`config.mk`:
```
export PLATFORM = asap7
export DESIGN_NAME = camera_timing_ctrl_flat
export DESIGN_NICKNAME = d
export VERILOG_FILES = /design/src/rtl/camera_timing_ctrl_if.sv /design/src/rtl/camera_timing_ctrl.sv /design/src/flat_wrapper.sv
export SDC_FILE = /design/constraint.sdc
export NUM_CORES = 1
export LEC_CHECK = 0
export ABC_AREA = 1
export BUFFER_PORTS_ARGS = -buffer_cell BUFx2_ASAP7_75t_R
export CAP_MARGIN = 20
export CORE_MARGIN = 1.2
export CORE_UTILIZATION = 45
export CORNER = BC
export CTS_CLUSTER_SIZE = 12
export DETAILED_ROUTE_END_ITERATION = 8
export PLACE_DENSITY_LB_ADDON = 0.25
export SLEW_MARGIN = 30
export SYNTH_ARGS = -nofsm -noshare
export SYNTH_HDL_FRONTEND = slang
export SYNTH_SLANG_ARGS = --single-unit
```
`constraint.sdc`:
```
# times in ps, capacitances in fF
create_clock -name CLK -period 330 [get_ports CLK]
set_input_delay 16.5 -clock CLK [delete_from_list [all_inputs] [get_ports CLK]]
set_output_delay 16.5 -clock CLK [all_outputs]
set_load 1 [all_outputs]
```
`src/rtl/camera_timing_ctrl_if.sv`:
```
// Signal bundle between the host trigger logic / readout datapath and the
// camera timing controller. The controller connects through the slave
// modport; the trigger side uses the master modport.
// Optional feature macro: CAMERA_TIMING_PIXEL_EN adds the PIXEL test pattern.
interface camera_timing_ctrl_if #(
    parameter int CW = 7
);
    logic          START;
    logic          CONT;
    logic          ABORT;
    logic          BUSY;
    logic          FVAL;
    logic          LVAL;
    logic          FSYNC;
    logic          FRAME_DONE;
    logic [CW-1:0] COL;
    logic [CW-1:0] ROW;
`ifdef CAMERA_TIMING_PIXEL_EN
    logic [7:0]    PIXEL;
`endif

    modport master (
        output START, CONT, ABORT,
`ifdef CAMERA_TIMING_PIXEL_EN
        input  PIXEL,
`endif
        input  BUSY, FVAL, LVAL, FSYNC, FRAME_DONE, COL, ROW
    );

    modport slave (
        input  START, CONT, ABORT,
`ifdef CAMERA_TIMING_PIXEL_EN
        output PIXEL,
`endif
        output BUSY, FVAL, LVAL, FSYNC, FRAME_DONE, COL, ROW
    );
endinterface

```
`src/rtl/camera_timing_ctrl.sv`:
```
// Frame sequencer for the 64x64 dummy camera. Walks IDLE -> ACTIVE/HBLANK per
// line -> VBLANK per frame and produces frame/line valid, column/row indices,
// a frame-sync pulse on the first pixel and a frame-done pulse on the last
// vertical blanking cycle. Every output is a flop loaded from the next-state
// decode, so outputs line up with the state they describe.
// Optional feature macro: CAMERA_TIMING_PIXEL_EN adds a registered PIXEL
// pattern ((ROW<<2) ^ COL) during ACTIVE.
module camera_timing_ctrl #(
    parameter int COLS   = 64,
    parameter int ROWS   = 64,
    parameter int HBLANK = 8,
    parameter int VBLANK = 4,
    parameter int CW     = 7
) (
    input  logic                  CLK,
    input  logic                  RST,
    camera_timing_ctrl_if.slave   bus
);

    typedef enum logic [1:0] {
        ST_IDLE   = 2'd0,
        ST_ACTIVE = 2'd1,
        ST_HBLANK = 2'd2,
        ST_VBLANK = 2'd3
    } state_t;

    localparam logic [CW-1:0] COL_LAST = CW'(COLS - 1);
    localparam logic [CW-1:0] ROW_LAST = CW'(ROWS - 1);
    localparam logic [CW-1:0] H_LAST   = CW'(HBLANK - 1);
    localparam logic [CW-1:0] V_LAST   = CW'(VBLANK - 1);
    localparam logic [CW-1:0] ONE      = CW'(1);
    localparam logic [CW-1:0] ZERO     = CW'(0);

    state_t        state_q, state_d;
    logic [CW-1:0] col_q, col_d;
    logic [CW-1:0] row_q, row_d;
    logic [CW-1:0] blank_q, blank_d;
    logic          busy_q, busy_d;
    logic          fval_q, fval_d;
    logic          lval_q, lval_d;
    logic          fsync_q, fsync_d;
    logic          frame_done_q, frame_done_d;

`ifdef CAMERA_TIMING_PIXEL_EN
    logic [7:0]    pixel_q, pixel_d;

    // Test pattern for the dummy pixel source: low byte of (row<<2) ^ col.
    function automatic logic [7:0] pixel_pattern(input logic [CW-1:0] r,
                                                 input logic [CW-1:0] c);
        logic [31:0] mix;
        mix = (32'(r) << 2) ^ 32'(c);
        return mix[7:0];
    endfunction
`endif

    // Next-state, counter and output decode; ABORT overrides every state.
    always_comb begin
        state_d = state_q;
        col_d   = col_q;
        row_d   = row_q;
        blank_d = blank_q;
        fsync_d = 1'b0;

        if (bus.ABORT) begin
            state_d = ST_IDLE;
            col_d   = ZERO;
            row_d   = ZERO;
            blank_d = ZERO;
        end else begin
            case (state_q)
                ST_IDLE: begin
                    if (bus.START) begin
                        state_d = ST_ACTIVE;
                        col_d   = ZERO;
                        row_d   = ZERO;
                        blank_d = ZERO;
                        fsync_d = 1'b1;
                    end else begin
                        state_d = ST_IDLE;
                    end
                end
                ST_ACTIVE: begin
                    if (col_q == COL_LAST) begin
                        state_d = ST_HBLANK;
                        col_d   = ZERO;
                        blank_d = ZERO;
                    end else begin
                        col_d   = col_q + ONE;
                    end
                end
                ST_HBLANK: begin
                    if (blank_q == H_LAST) begin
                        blank_d = ZERO;
                        if (row_q == ROW_LAST) begin
                            state_d = ST_VBLANK;
                            row_d   = ZERO;
                        end else begin
                            state_d = ST_ACTIVE;
                            row_d   = row_q + ONE;
                            col_d   = ZERO;
                        end
                    end else begin
                        blank_d = blank_q + ONE;
                    end
                end
                ST_VBLANK: begin
                    if (blank_q == V_LAST) begin
                        blank_d = ZERO;
                        // Continuous mode is only looked at here, at frame end.
                        if (bus.CONT) begin
                            state_d = ST_ACTIVE;
                            col_d   = ZERO;
                            row_d   = ZERO;
                            fsync_d = 1'b1;
                        end else begin
                            state_d = ST_IDLE;
                        end
                    end else begin
                        blank_d = blank_q + ONE;
                    end
                end
                default: begin
                    state_d = ST_IDLE;
                    col_d   = ZERO;
                    row_d   = ZERO;
                    blank_d = ZERO;
                end
            endcase
        end

        busy_d       = (state_d != ST_IDLE);
        fval_d       = (state_d == ST_ACTIVE) || (state_d == ST_HBLANK);
        lval_d       = (state_d == ST_ACTIVE);
        frame_done_d = (state_d == ST_VBLANK) && (blank_d == V_LAST);

`ifdef CAMERA_TIMING_PIXEL_EN
        if (state_d == ST_ACTIVE) begin
            pixel_d = pixel_pattern(row_d, col_d);
        end else begin
            pixel_d = 8'd0;
        end
`endif
    end

    // State, counters and registered outputs; RST clears everything at once.
    always_ff @(posedge CLK or posedge RST) begin
        if (RST) begin
            state_q      <= ST_IDLE;
            col_q        <= ZERO;
            row_q        <= ZERO;
            blank_q      <= ZERO;
            busy_q       <= 1'b0;
            fval_q       <= 1'b0;
            lval_q       <= 1'b0;
            fsync_q      <= 1'b0;
            frame_done_q <= 1'b0;
`ifdef CAMERA_TIMING_PIXEL_EN
            pixel_q      <= 8'd0;
`endif
        end else begin
            state_q      <= state_d;
            col_q        <= col_d;
            row_q        <= row_d;
            blank_q      <= blank_d;
            busy_q       <= busy_d;
            fval_q       <= fval_d;
            lval_q       <= lval_d;
            fsync_q      <= fsync_d;
            frame_done_q <= frame_done_d;
`ifdef CAMERA_TIMING_PIXEL_EN
            pixel_q      <= pixel_d;
`endif
        end
    end

    // Column and row counters are zero outside their valid windows, so they
    // double as the COL/ROW outputs.
    assign bus.BUSY       = busy_q;
    assign bus.FVAL       = fval_q;
    assign bus.LVAL       = lval_q;
    assign bus.FSYNC      = fsync_q;
    assign bus.FRAME_DONE = frame_done_q;
    assign bus.COL        = col_q;
    assign bus.ROW        = row_q;
`ifdef CAMERA_TIMING_PIXEL_EN
    assign bus.PIXEL      = pixel_q;
`endif

endmodule

```
`src/flat_wrapper.sv`:
```
// flat-port wrapper written by rule: the top's interface ports become plain ports
module camera_timing_ctrl_flat 
#(
    parameter int COLS   = 64,
    parameter int ROWS   = 64,
    parameter int HBLANK = 8,
    parameter int VBLANK = 4,
    parameter int CW     = 7
)
  (CLK, RST, bus_START, bus_CONT, bus_ABORT, bus_BUSY, bus_FVAL, bus_LVAL, bus_FSYNC, bus_FRAME_DONE, bus_COL, bus_ROW);
  camera_timing_ctrl_if #(.CW(CW)) bus_i ();
  input  logic CLK;
  input  logic RST;
  input wire logic [$bits(bus_i.START)-1:0] bus_START;
  input wire logic [$bits(bus_i.CONT)-1:0] bus_CONT;
  input wire logic [$bits(bus_i.ABORT)-1:0] bus_ABORT;
  output wire logic [$bits(bus_i.BUSY)-1:0] bus_BUSY;
  output wire logic [$bits(bus_i.FVAL)-1:0] bus_FVAL;
  output wire logic [$bits(bus_i.LVAL)-1:0] bus_LVAL;
  output wire logic [$bits(bus_i.FSYNC)-1:0] bus_FSYNC;
  output wire logic [$bits(bus_i.FRAME_DONE)-1:0] bus_FRAME_DONE;
  output wire logic [$bits(bus_i.COL)-1:0] bus_COL;
  output wire logic [$bits(bus_i.ROW)-1:0] bus_ROW;
  assign bus_i.START = bus_START;
  assign bus_i.CONT = bus_CONT;
  assign bus_i.ABORT = bus_ABORT;
  assign bus_BUSY = bus_i.BUSY;
  assign bus_FVAL = bus_i.FVAL;
  assign bus_LVAL = bus_i.LVAL;
  assign bus_FSYNC = bus_i.FSYNC;
  assign bus_FRAME_DONE = bus_i.FRAME_DONE;
  assign bus_COL = bus_i.COL;
  assign bus_ROW = bus_i.ROW;
  camera_timing_ctrl #(.COLS(COLS), .ROWS(ROWS), .HBLANK(HBLANK), .VBLANK(VBLANK), .CW(CW)) u_core (.CLK(CLK), .RST(RST), .bus(bus_i));
endmodule
```
==> results_dict.tcl, run 1 <==
set metrics [dict create \
    status "complete, no violations" \
    p_switching_uw 72.9 \
    htree_levels 1 \
    drt_iter0_drc 14 \
    fillers 337 \
    post-dp-hpwl_microns 410 \
    pwr-share-seq_pct 45.4 \
    worstPathMaxFanout 10 \
    grt_start_max_net_pins 29 \
    grt_pass1_wl_microns 848 \
    clkPwrFrac_pct 31.1 \
    die_area_sq_um 113 \
    syn2layout_area_growth_pct 14.2 \
    cts.sink_count 28 \
    cts_buffers 3 \
    crit_type "reg -> reg" \
    path_clk_slew_ps 37 \
    worst_clock_skew_ps 3.97 \
    worstHoldStart "bus_CONT" \
    synth_area_leaders "DFFASRHQNx1, NAND2x1, NOR2x1" \
    holdWs_ps 8.09 \
    insertion_delay_ps 40 \
    avgSynthCellArea_sq_um 0.130 \
    instances_no_fill 342 \
    r2r_start "u_core.state_q[1]" \
    swShare_pct 40.7 \
    synthCells 233 \
    cp.arrival_ps 254 \
    syn-cell-area_sq_um 30.4 \
    maxCapViolations 0 \
    cts_setup_buffers 0 \
    place_inst 335 \
    num_rows 29 \
    synth_most_common_cell "INVx1" \
    first_pass_iters 2 \
    portBuffers 23 \
    drc 0 \
    slew_viol_final 0 \
    postRouteAntennaNets 0 \
    slew-limit-headroom_pct 45.2 \
    die_x_microns 10.6 \
    yosysWarnings 1 \
    hold_depth 4 \
    yosysTopAreaCell "DFFASRHQNx1" \
    seq_area_sq_um 10.6 \
    grt_pass1_vias 1845 \
    hold_end "u_core.bus.FSYNC" \
    hold_viol 0 \
    synth.distinct_cells 28 \
    vdd_ir_drop_max_mv 1.73 \
    die_h_microns 10.6 \
    rsz0062_at_grt "no" \
    post_cts_resize_count 0 \
    synthFlopType "DFFASRHQNx1" \
    cp-start-kind "register" \
    wirelength_microns 509 \
    start_util_pct 47.5 \
    final-setup-viol-count 0 \
    vias 1985 \
    max_freq_ghz 4.43 \
    total_power_uw 179 \
    reg2reg_to "u_core.bus.ROW[0]" \
    pin_count 24 \
    combPwrFrac_pct 23.4 \
    timing.final.crit_share_pct 68.4 \
    yosysSeqAreaShare_pct 35.0 \
    finalCriticalPeriod_ps 226 \
    async_flop_share_pct 100 \
    p_leak_uw 0.0174 \
    synth_top_area_share_pct 35.0 \
    crit_required_ps 358 \
    synthTopCellsByCount "INVx1, DFFASRHQNx1, NAND2x1, NOR2x1, AOI21x1" \
    internal_power_uw 106 \
    routed_via_density 5.80 \
    cts_tree "built" \
    gr-total-overflow 0 \
    final_layout_size_suffix_gt1_share_pct 27.5 \
    cts-root-buf "BUFx2" \
    crit_path_end_kind "register" \
    multiInputGateArea_sq_um 16.5 \
    tightest_slew_ps 175 \
    ys_ff_latch 28 \
    hold_buffers 3 \
    r2r_setup_slack_ps 104 \
    p_per_area_mw_per_mm2 5170 \
    hp-class "in -> reg" \
    cts_buffer_depth 2 \
    diodes 0 \
    core_area_sq_um 63.8 \
    place.gp.congestion 0.547 \
    final_nets 290 \
    r2r_cells 7 \
    wl_per_cell_microns 1.49 \
    fin_setup_tns_ps 0 \
    grt_use_total_pct 5.84 \
]
## cell type report
class                      count  share of cell area (%)
clock inverter                 1                   0.210
tap                           58                    4.88
sequential                    28                    30.6
clock buffer                   3                   0.631
timing repair buffer          26                    5.47
tie                           28                    3.53
inverter                      50                    6.94
multi-input combinational    148                    47.7
## worst max path at each step
stage | to | slack, ps | start | cells past startpoint
6_report | u_core.bus.ROW[0] | 104 | u_core.state_q[1] | 7
4_1_cts | u_core.bus.ROW[0] | 103 | u_core.state_q[1] | 7
3_5_place_dp | u_core.bus.ROW[0] | 111 | u_core.state_q[1] | 7
2_1_floorplan | u_core.bus.ROW[0] | 129 | u_core.blank_q[1] | 7
3_3_place_gp | u_core.bus.ROW[0] | 113 | u_core.state_q[1] | 7
5_1_grt | u_core.bus.ROW[0] | 96 | u_core.state_q[1] | 7
## through the flow
stage	cell area [sq um]	setup slack, ps	utilization, %
after global placement	34.1	113	53.5
after detailed placement	34.1	111	53.5
after global routing	34.7	95.7	54.3
final	34.7	104	54.3
after CTS	34.7	103	54.3
after floorplan	31.5	129	-
## power by group through the flow
stage / logic (uW) / clock network (uW) / registers, uW
after detailed placement: 41.6 / 0 / 83.8
after floorplan: 37.0 / 0 / 82.6
after global routing: 44.6 / 60.2 / 81.6
after CTS: 42.2 / 57.3 / 81.4
after global placement: 41.5 / 0 / 83.8
final: 42.0 / 55.8 / 81.3
## sequential cells by signal, summed over array words and instances (netlist names)
name	cells
u_core.blank_q	7
u_core.bus.COL	7
u_core.bus.ROW	7
u_core.state_q	2
u_core.bus.BUSY	1
u_core.bus.FRAME_DONE	1
u_core.bus.FSYNC	1
u_core.bus.FVAL	1
u_core.bus.LVAL	1
## critical path, cell delays in order, from the launching register on
cell	delay, ps
DFFASRHQNx1	80
INVx6	18
AND3x4	27
AOI22x1	13
NAND2x2	17
NOR2x2	20
NAND2x1	19
AND2x4	17
## cell families after synthesis
group / synth area share, %
flip-flops: 35.0
XOR/XNOR: 3.17
other: 0.144
AO/OA/AOI/OAI: 17.8
buffers and inverters: 10.4
AND/OR/NAND/NOR: 33.5
## metal layers
metal / GRT usage, % / vias to the layer above / wire, microns
M6: 0 / 0 / 0
M2: 14.0 / 1082 / 214
M5: 1.27 / 0 / 8
M1: - / 795 / -
M3: 11.4 / 95 / 243
M4: 1.66 / 13 / 43
M7: 0 / - / 0
## layout by cell type, fill, tap and decap left out, types with 2 or more instances in the layout
| master | Yosys | final |
|---|---|---|
| DFFASRHQNx1 | 28 | 28 |
| AND2x2 | 5 | 5 |
| AND2x4 | 4 | 4 |
| AOI21x1 | 13 | 13 |
| INVx1 | 39 | 39 |
| OA21x2 | 6 | 6 |
| NOR2x1 | 21 | 21 |
| AOI22x1 | 2 | 2 |
| OR4x1 | 2 | 2 |
| AO21x1 | 10 | 10 |
| NAND2x1 | 27 | 27 |
| NOR3x1 | 3 | 3 |
| NAND2x2 | 6 | 6 |
| AND3x1 | 9 | 9 |
| XOR2x2 | 6 | 6 |
| NOR2x2 | 8 | 8 |
| BUFx2 | 0 | 29 |
| INVx2 | 10 | 10 |
| NAND3x1 | 7 | 7 |
| OAI21x1 | 12 | 12 |
| AO22x1 | 3 | 3 |
| TIEHIx1 | 1 | 28 |
No activity file was read; power rests on OpenSTA's default activity.
==> run 2: changes to the inputs <==
--- a/config.mk
+++ b/config.mk
@@ -5,7 +5,7 @@
 export SDC_FILE = /design/constraint.sdc
 export NUM_CORES = 1
 export LEC_CHECK = 0
-export ABC_AREA = 1
+export ABC_AREA = 0
 export BUFFER_PORTS_ARGS = -buffer_cell BUFx2_ASAP7_75t_R
 export CAP_MARGIN = 20
 export CORE_MARGIN = 1.2
==> constraint.sdc (replaced) <==
# times in ps, capacitances in fF
create_clock -name CLK -period 190 [get_ports CLK]
set_input_delay 9.5 -clock CLK [delete_from_list [all_inputs] [get_ports CLK]]
set_output_delay 9.5 -clock CLK [all_outputs]
set_load 1 [all_outputs]
==> run 2 against run 1 <==
Compared with the run above:
- the flow now finishes with violations (setup timing)
- routed wire length increased by 4.1%
- maximum frequency increased by 3.4%
- synthesized area shrank 16%
- clock power rose by 72%
- critical endpoint is now u_core.bus.COL[5]
- worst setup slack got worse by 130 ps
- sequential power is 69% higher
- die area fell by 12%
- global-route usage rose by 0.86 points
- utilization is 12 points higher
- sequential cell count unchanged
==> results_dict.tcl, run 2 <==
set metrics [dict create \
    place.gp.congestion 0.518 \
    finalCriticalPeriod_ps 218 \
    r2r_setup_slack_ps -28 \
    yosysSeqAreaShare_pct 41.6 \
    vdd_ir_drop_max_mv 2.91 \
    cts_buffers 3 \
    p_leak_uw 0.0229 \
    gr-total-overflow 0 \
    dp_slack_ps -25.7 \
    layout_commonest_cell "BUFx3" \
    final_layout_size_suffix_gt1_share_pct 45.2 \
    worst_clock_skew_ps 5.01 \
    fillers 319 \
    synthCells 189 \
    synthTopCellsByCount "INVx1, DFFASRHQNx1, NOR2x1, AO21x1" \
    cts_tree "built" \
    synth_most_common_cell "INVx1" \
    worst_slack_ps -28.2 \
    reg2reg_to "u_core.bus.COL[5]" \
    synth_top_area_share_pct 41.6 \
    crit_path_end_kind "register" \
    r2r_start "u_core.blank_q[5]" \
    syn2layout_area_growth_pct 40.9 \
    p_switching_uw 118 \
    multiInputGateArea_sq_um 13.0 \
    htree_levels 1 \
    tightest_slew_ps 63.4 \
    path_clk_slew_ps 35 \
    slew_viol_final 0 \
    worstPathMaxFanout 7 \
    worstHoldStart "bus_ABORT" \
    synth.distinct_cells 39 \
    cts_buffer_depth 2 \
    maxCapViolations 0 \
    crit_required_ps 218 \
    cts-root-buf "BUFx2" \
    grt_use_total_pct 6.70 \
    hold_depth 4 \
    grt_pass1_vias 2020 \
    seq_area_sq_um 10.6 \
    drt_iter0_drc 42 \
    holdWs_ps 3.79 \
    status "complete, but fails checks" \
    route.m3.wl_microns 289 \
    max_freq_ghz 4.58 \
    num_rows 27 \
    swShare_pct 37.0 \
    portBuffers 23 \
    fin_setup_tns_ps -292 \
    cp.arrival_ps 247 \
    crit_type "reg -> reg" \
    routed.top_layer "M5" \
    violations "setup timing" \
    cp-start-kind "register" \
    timing.final.crit_share_pct 115 \
    grt_start_max_net_pins 29 \
    async_flop_share_pct 100 \
    die_h_microns 9.93 \
    drc 0 \
    final-setup-viol-count 20 \
    combPwrFrac_pct 27.0 \
    mostFrequentLayoutCells "BUFx3, INVx1, BUFx2" \
    avgSynthCellArea_sq_um 0.135 \
    die_x_microns 9.93 \
    rsz0062_at_grt "yes" \
    die_area_sq_um 98.6 \
    p_per_area_mw_per_mm2 8870 \
    vias 2089 \
    syn-cell-area_sq_um 25.5 \
    core_area_sq_um 54.3 \
    dr_wl_m4_microns 35 \
    cts.sink_count 28 \
    final_nets 309 \
    internal_power_uw 201 \
    clkPwrFrac_pct 30.1 \
    post-dp-hpwl_microns 413 \
    yosysWarnings 1 \
    total_power_uw 319 \
    pin_count 24 \
    grt_pass1_wl_microns 881 \
    r2r_cells 6 \
    hp-class "in -> reg" \
    wirelength_microns 530 \
    postRouteAntennaNets 0 \
    yosysTopAreaCell "DFFASRHQNx1" \
    pwr-share-seq_pct 42.9 \
    first_pass_iters 3 \
    slew-limit-headroom_pct 80.2 \
    insertion_delay_ps 41 \
    hold_viol 0 \
    m2_length_microns 193 \
    synthFlopType "DFFASRHQNx1" \
    synth_area_leaders "DFFASRHQNx1, INVx1, NOR2x1" \
    ys_ff_latch 28 \
    wl_per_cell_microns 1.48 \
    hold_end "u_core.blank_q[4]" \
    diodes 0 \
    start_util_pct 47.0 \
    routed_via_density 5.85 \
]
run 2: cell count changes after synthesis, moves of 5 or more:
cell,delta
INVx2,-9
OR3x1,+9
NOR2x2,-8
OAI21x1,-10
INVx1,-5
NAND2x2,-6
AOI21x1,-10
NAND2x1,-18
NAND3x1,-7
AND4x1,+6
NOR2x1,-6
OR2x2,+7
run 2: worst max path at each step:
stage | from | end | slack [ps] | depth (start not counted)
after floorplan | u_core.blank_q[5] | u_core.bus.COL[5] | -36 | 7
after global placement | u_core.blank_q[6] | u_core.bus.COL[5] | -24 | 6
after detailed placement | u_core.blank_q[6] | u_core.bus.COL[5] | -26 | 6
after CTS | u_core.blank_q[1] | u_core.bus.FRAME_DONE | -28 | 7
after global routing | u_core.blank_q[5] | u_core.bus.COL[5] | -31 | 6
final | u_core.blank_q[5] | u_core.bus.COL[5] | -28 | 6
run 2: stage by stage:
step,utilization [%],instances,instance area (sq um)
detailed placement,62.5,336,33.9
floorplan,-,216,26.8
global route,66.2,357,36.0
finish,66.2,357,36.0
CTS,65.2,352,35.4
global placement,62.5,336,33.9
run 2: cell families (layout without fill, tap and decap cells):
kind of cell           count (synthesis)  after routing  synth area share (%)
XOR/XNOR                               9              9                  5.83
flip-flops                            28             28                  41.6
AO/OA/AOI/OAI                         34             34                  15.5
other                                  1             28                 0.171
buffers and inverters                 42            129                  8.68
AND/OR/NAND/NOR                       75             75                  28.2
run 2: area by class of cell:
type / instances / area share (%)
Tie cell: 28 / 3.40
Multi-Input combinational cell: 118 / 36.1
Timing Repair Buffer: 90 / 21.4
Inverter: 35 / 4.38
Sequential cell: 28 / 29.5
Tap cell: 54 / 4.38
Clock buffer: 3 / 0.608
Clock inverter: 1 / 0.203
run 2: timing repair:
| item | 4_1_cts | 5_1_grt |
|---|---|---|
| setup endpoints to repair | 20 | 22 |
| hold endpoints to repair | 30 | 0 |
| resized for setup | 2 | 4 |
| setup buffers | 8 | 8 |
| hold buffers | 4 | 0 |
| cloned | 0 | 0 |
| pin swaps | 16 | 16 |
run 2: per-layer routing:
metal	vias to the layer above	track usage, %
M2	1171	14.1
M5	0	1.54
M1	823	-
M4	16	1.44
M3	79	15.1
M6	0	0
M7	-	0
run 2: power by group through the flow:
stage          clock (uW)  combinational [uW]  sequential [uW]
2_1_floorplan           0                51.8              142
6_report             96.1                86.1              137
5_1_grt               102                90.5              137
3_3_place_gp            0                77.7              141
4_1_cts              97.3                84.2              137
3_5_place_dp            0                78.1              141
run 2: critical path, stage by stage (launching register included):
cell	delay, ps
DFFASRHQNx1	49
AND4x2	30
AND4x1	26
OA222x2	35
AND4x2	33
XNOR2x1	18
AND2x4	14
==> run 3: changes to the inputs <==
--- a/config.mk
+++ b/config.mk
@@ -11,10 +11,10 @@
 export CORE_MARGIN = 1.2
 export CORE_UTILIZATION = 45
 export CORNER = BC
-export CTS_CLUSTER_SIZE = 12
+export CTS_CLUSTER_SIZE = 14
 export DETAILED_ROUTE_END_ITERATION = 8
 export PLACE_DENSITY_LB_ADDON = 0.25
-export SLEW_MARGIN = 30
+export SLEW_MARGIN = 10
 export SYNTH_ARGS = -nofsm -noshare
 export SYNTH_HDL_FRONTEND = slang
 export SYNTH_SLANG_ARGS = --single-unit
==> constraint.sdc (replaced) <==
# times in ps, capacitances in fF
create_clock -name CLK -period 210 [get_ports CLK]
set_input_delay 10.5 -clock CLK [delete_from_list [all_inputs] [get_ports CLK]]
set_output_delay 10.5 -clock CLK [all_outputs]
set_load 1 [all_outputs]
==> run 3 against run 2 <==
Compared with the run above:
- power down 9.1%
- clock-buffer cell count unchanged
- utilization shrank 1.9 points
- clock power decreased by 11%
- routed wire length is 1.5% lower
- the run still ends with setup timing unresolved
- die area stayed put
- worst setup slack gained 19 ps
- maximum frequency decreased by 0.60%
- largest power group unchanged
- hold slack better by 1.5 ps
- global-route usage is essentially flat
==> results_dict.tcl, run 3 (synthesis gave the netlist of run 2 again) <==
set metrics [dict create \
    status "complete, but fails checks" \
    violations "setup timing" \
    p_switching_uw 107 \
    tightest_slew_ps 62.8 \
    path_clk_slew_ps 36 \
    layout_commonest_cell "BUFx3" \
    timing.final.crit_share_pct 105 \
    diodes 0 \
    internal_power_uw 183 \
    swShare_pct 36.9 \
    slew_viol_final 0 \
    p_leak_uw 0.0213 \
    worstPathMaxFanout 7 \
    cts_tree "built" \
    crit_required_ps 237 \
    htree_levels 1 \
    worst_slack_ps -9.54 \
    pwr-share-seq_pct 42.8 \
    final_layout_size_suffix_gt1_share_pct 43.4 \
    vdd_ir_drop_max_mv 2.65 \
    routed_via_density 5.98 \
    finalCriticalPeriod_ps 220 \
    drc 0 \
    crit_type "reg -> reg" \
    clkPwrFrac_pct 29.7 \
    crit_path_end_kind "register" \
    p_per_area_mw_per_mm2 8300 \
    hp-class "in -> reg" \
    die_h_microns 9.93 \
    place_area_sq_um 32.1 \
    wirelength_microns 522 \
    gr-total-overflow 0 \
    final-setup-viol-count 7 \
    total_power_uw 290 \
    route.m3.wl_microns 277 \
    portBuffers 23 \
    grt_start_max_net_pins 29 \
    grt_use_total_pct 6.68 \
    m2_length_microns 187 \
    slew-limit-headroom_pct 80.4 \
    fin_setup_tns_ps -26.8 \
    final_util_pct 64.3 \
    die_x_microns 9.93 \
    num_rows 27 \
    postRouteAntennaNets 0 \
    syn2layout_area_growth_pct 36.8 \
    fillers 311 \
    die_area_sq_um 98.6 \
    hold_viol 0 \
    maxCapViolations 0 \
    max_freq_ghz 4.56 \
    cp-start-kind "register" \
    insertion_delay_ps 39 \
    start_util_pct 47.0 \
    place.gp.congestion 0.518 \
    vias 2058 \
    first_pass_iters 3 \
    cts_buffer_depth 2 \
    final_nets 296 \
    combPwrFrac_pct 27.6 \
    dr_wl_m4_microns 42 \
    cp.arrival_ps 247 \
    wl_per_cell_microns 1.52 \
    grt_pass1_wl_microns 860 \
    cts.sink_count 28 \
    design_area_sq_um 34.9 \
    post-dp-hpwl_microns 397 \
    cts_buffers 3 \
    cts-root-buf "BUFx2" \
    worst_clock_skew_ps 3.89 \
    core_area_sq_um 54.3 \
    mostFrequentLayoutCells "BUFx3, INVx1, BUFx2" \
    drt_iter0_drc 12 \
    pin_count 24 \
    rsz0062_at_grt "yes" \
    grt_pass1_vias 1909 \
]
[run 3: cell types whose count changed in the layout (fill, tap and decap cells not counted), sizes merged]
| cell | delta |
|---|---|
| BUF | -13 |
[run 3: layer usage]
| layer | GRT usage [%] | part of all wire [%] | up-vias |
|---|---|---|---|
| M1 | - | - | 798 |
| M2 | 14.0 | 36 | 1142 |
| M3 | 14.5 | 53 | 99 |
| M4 | 1.73 | 8.0 | 19 |
| M5 | 1.92 | 2.7 | 0 |
| M6 | 0 | 0 | 0 |
| M7 | 0 | 0 | - |
[run 3: path summary, 6_finish.rpt]
kind | start | to | slack [ps] | depth (start not counted)
min in group asynchronous | RST | u_core.bus.FVAL | 12 | 5
max in group asynchronous | RST | u_core.blank_q[5] | 178 | 5
hold / removal | bus_START | u_core.blank_q[5] | 5 | 4
setup / recovery | u_core.blank_q[4] | u_core.bus.COL[5] | -10 | 6
hold reg to reg | u_core.bus.ROW[6] | u_core.bus.ROW[6] | 44 | 1
setup reg to reg | u_core.blank_q[4] | u_core.bus.COL[5] | -10 | 6
[run 3: stage by stage]
step	hold WS, ps	instances	setup WS, ps
after global placement	29.3	318	-7.63
after floorplan	12.8	216	-15.9
final	5.27	344	-9.54
after global routing	4.19	344	-12.1
after detailed placement	29.4	318	-8.32
after CTS	3.94	338	-8.21
[run 3: timing repair]
action | in CTS | in global routing
hold buffers | 5 | 0
setup buffers | 11 | 6
setup endpoints to repair | 10 | 14
hold endpoints to repair | 30 | 0
pin swaps | 12 | 7
cloned | 0 | 0
gates resized for setup | 6 | 5
[run 3: cell type report]
| cell class | instances | area [sq um] | area share, % |
|---|---|---|---|
| Multi-Input combinational cell | 118 | 13.1 | 37.6 |
| Sequential cell | 28 | 10.6 | 30.4 |
| Timing Repair Buffer | 77 | 6.50 | 18.6 |
| Inverter | 35 | 1.57 | 4.51 |
| Tap cell | 54 | 1.57 | 4.51 |
| Tie cell | 28 | 1.22 | 3.51 |
| Clock buffer | 3 | 0.219 | 0.626 |
| Clock inverter | 1 | 0.0729 | 0.209 |
[run 3: critical path, stage by stage (launching register included)]
cell         delay [ps]
DFFASRHQNx1          49
AND4x2               30
AND4x1               26
OA222x2              37
AND4x2               33
XNOR2x1              17
AND2x4               14
[run 3: power by group through the flow]
stage / sequential (uW) / combinational (uW) / clock [uW]
5_1_grt: 124 / 83.7 / 92.6
6_report: 124 / 79.9 / 86.0
3_5_place_dp: 128 / 66.9 / 0
2_1_floorplan: 128 / 46.2 / 0
4_1_cts: 124 / 75.6 / 88.5
3_3_place_gp: 128 / 66.8 / 0
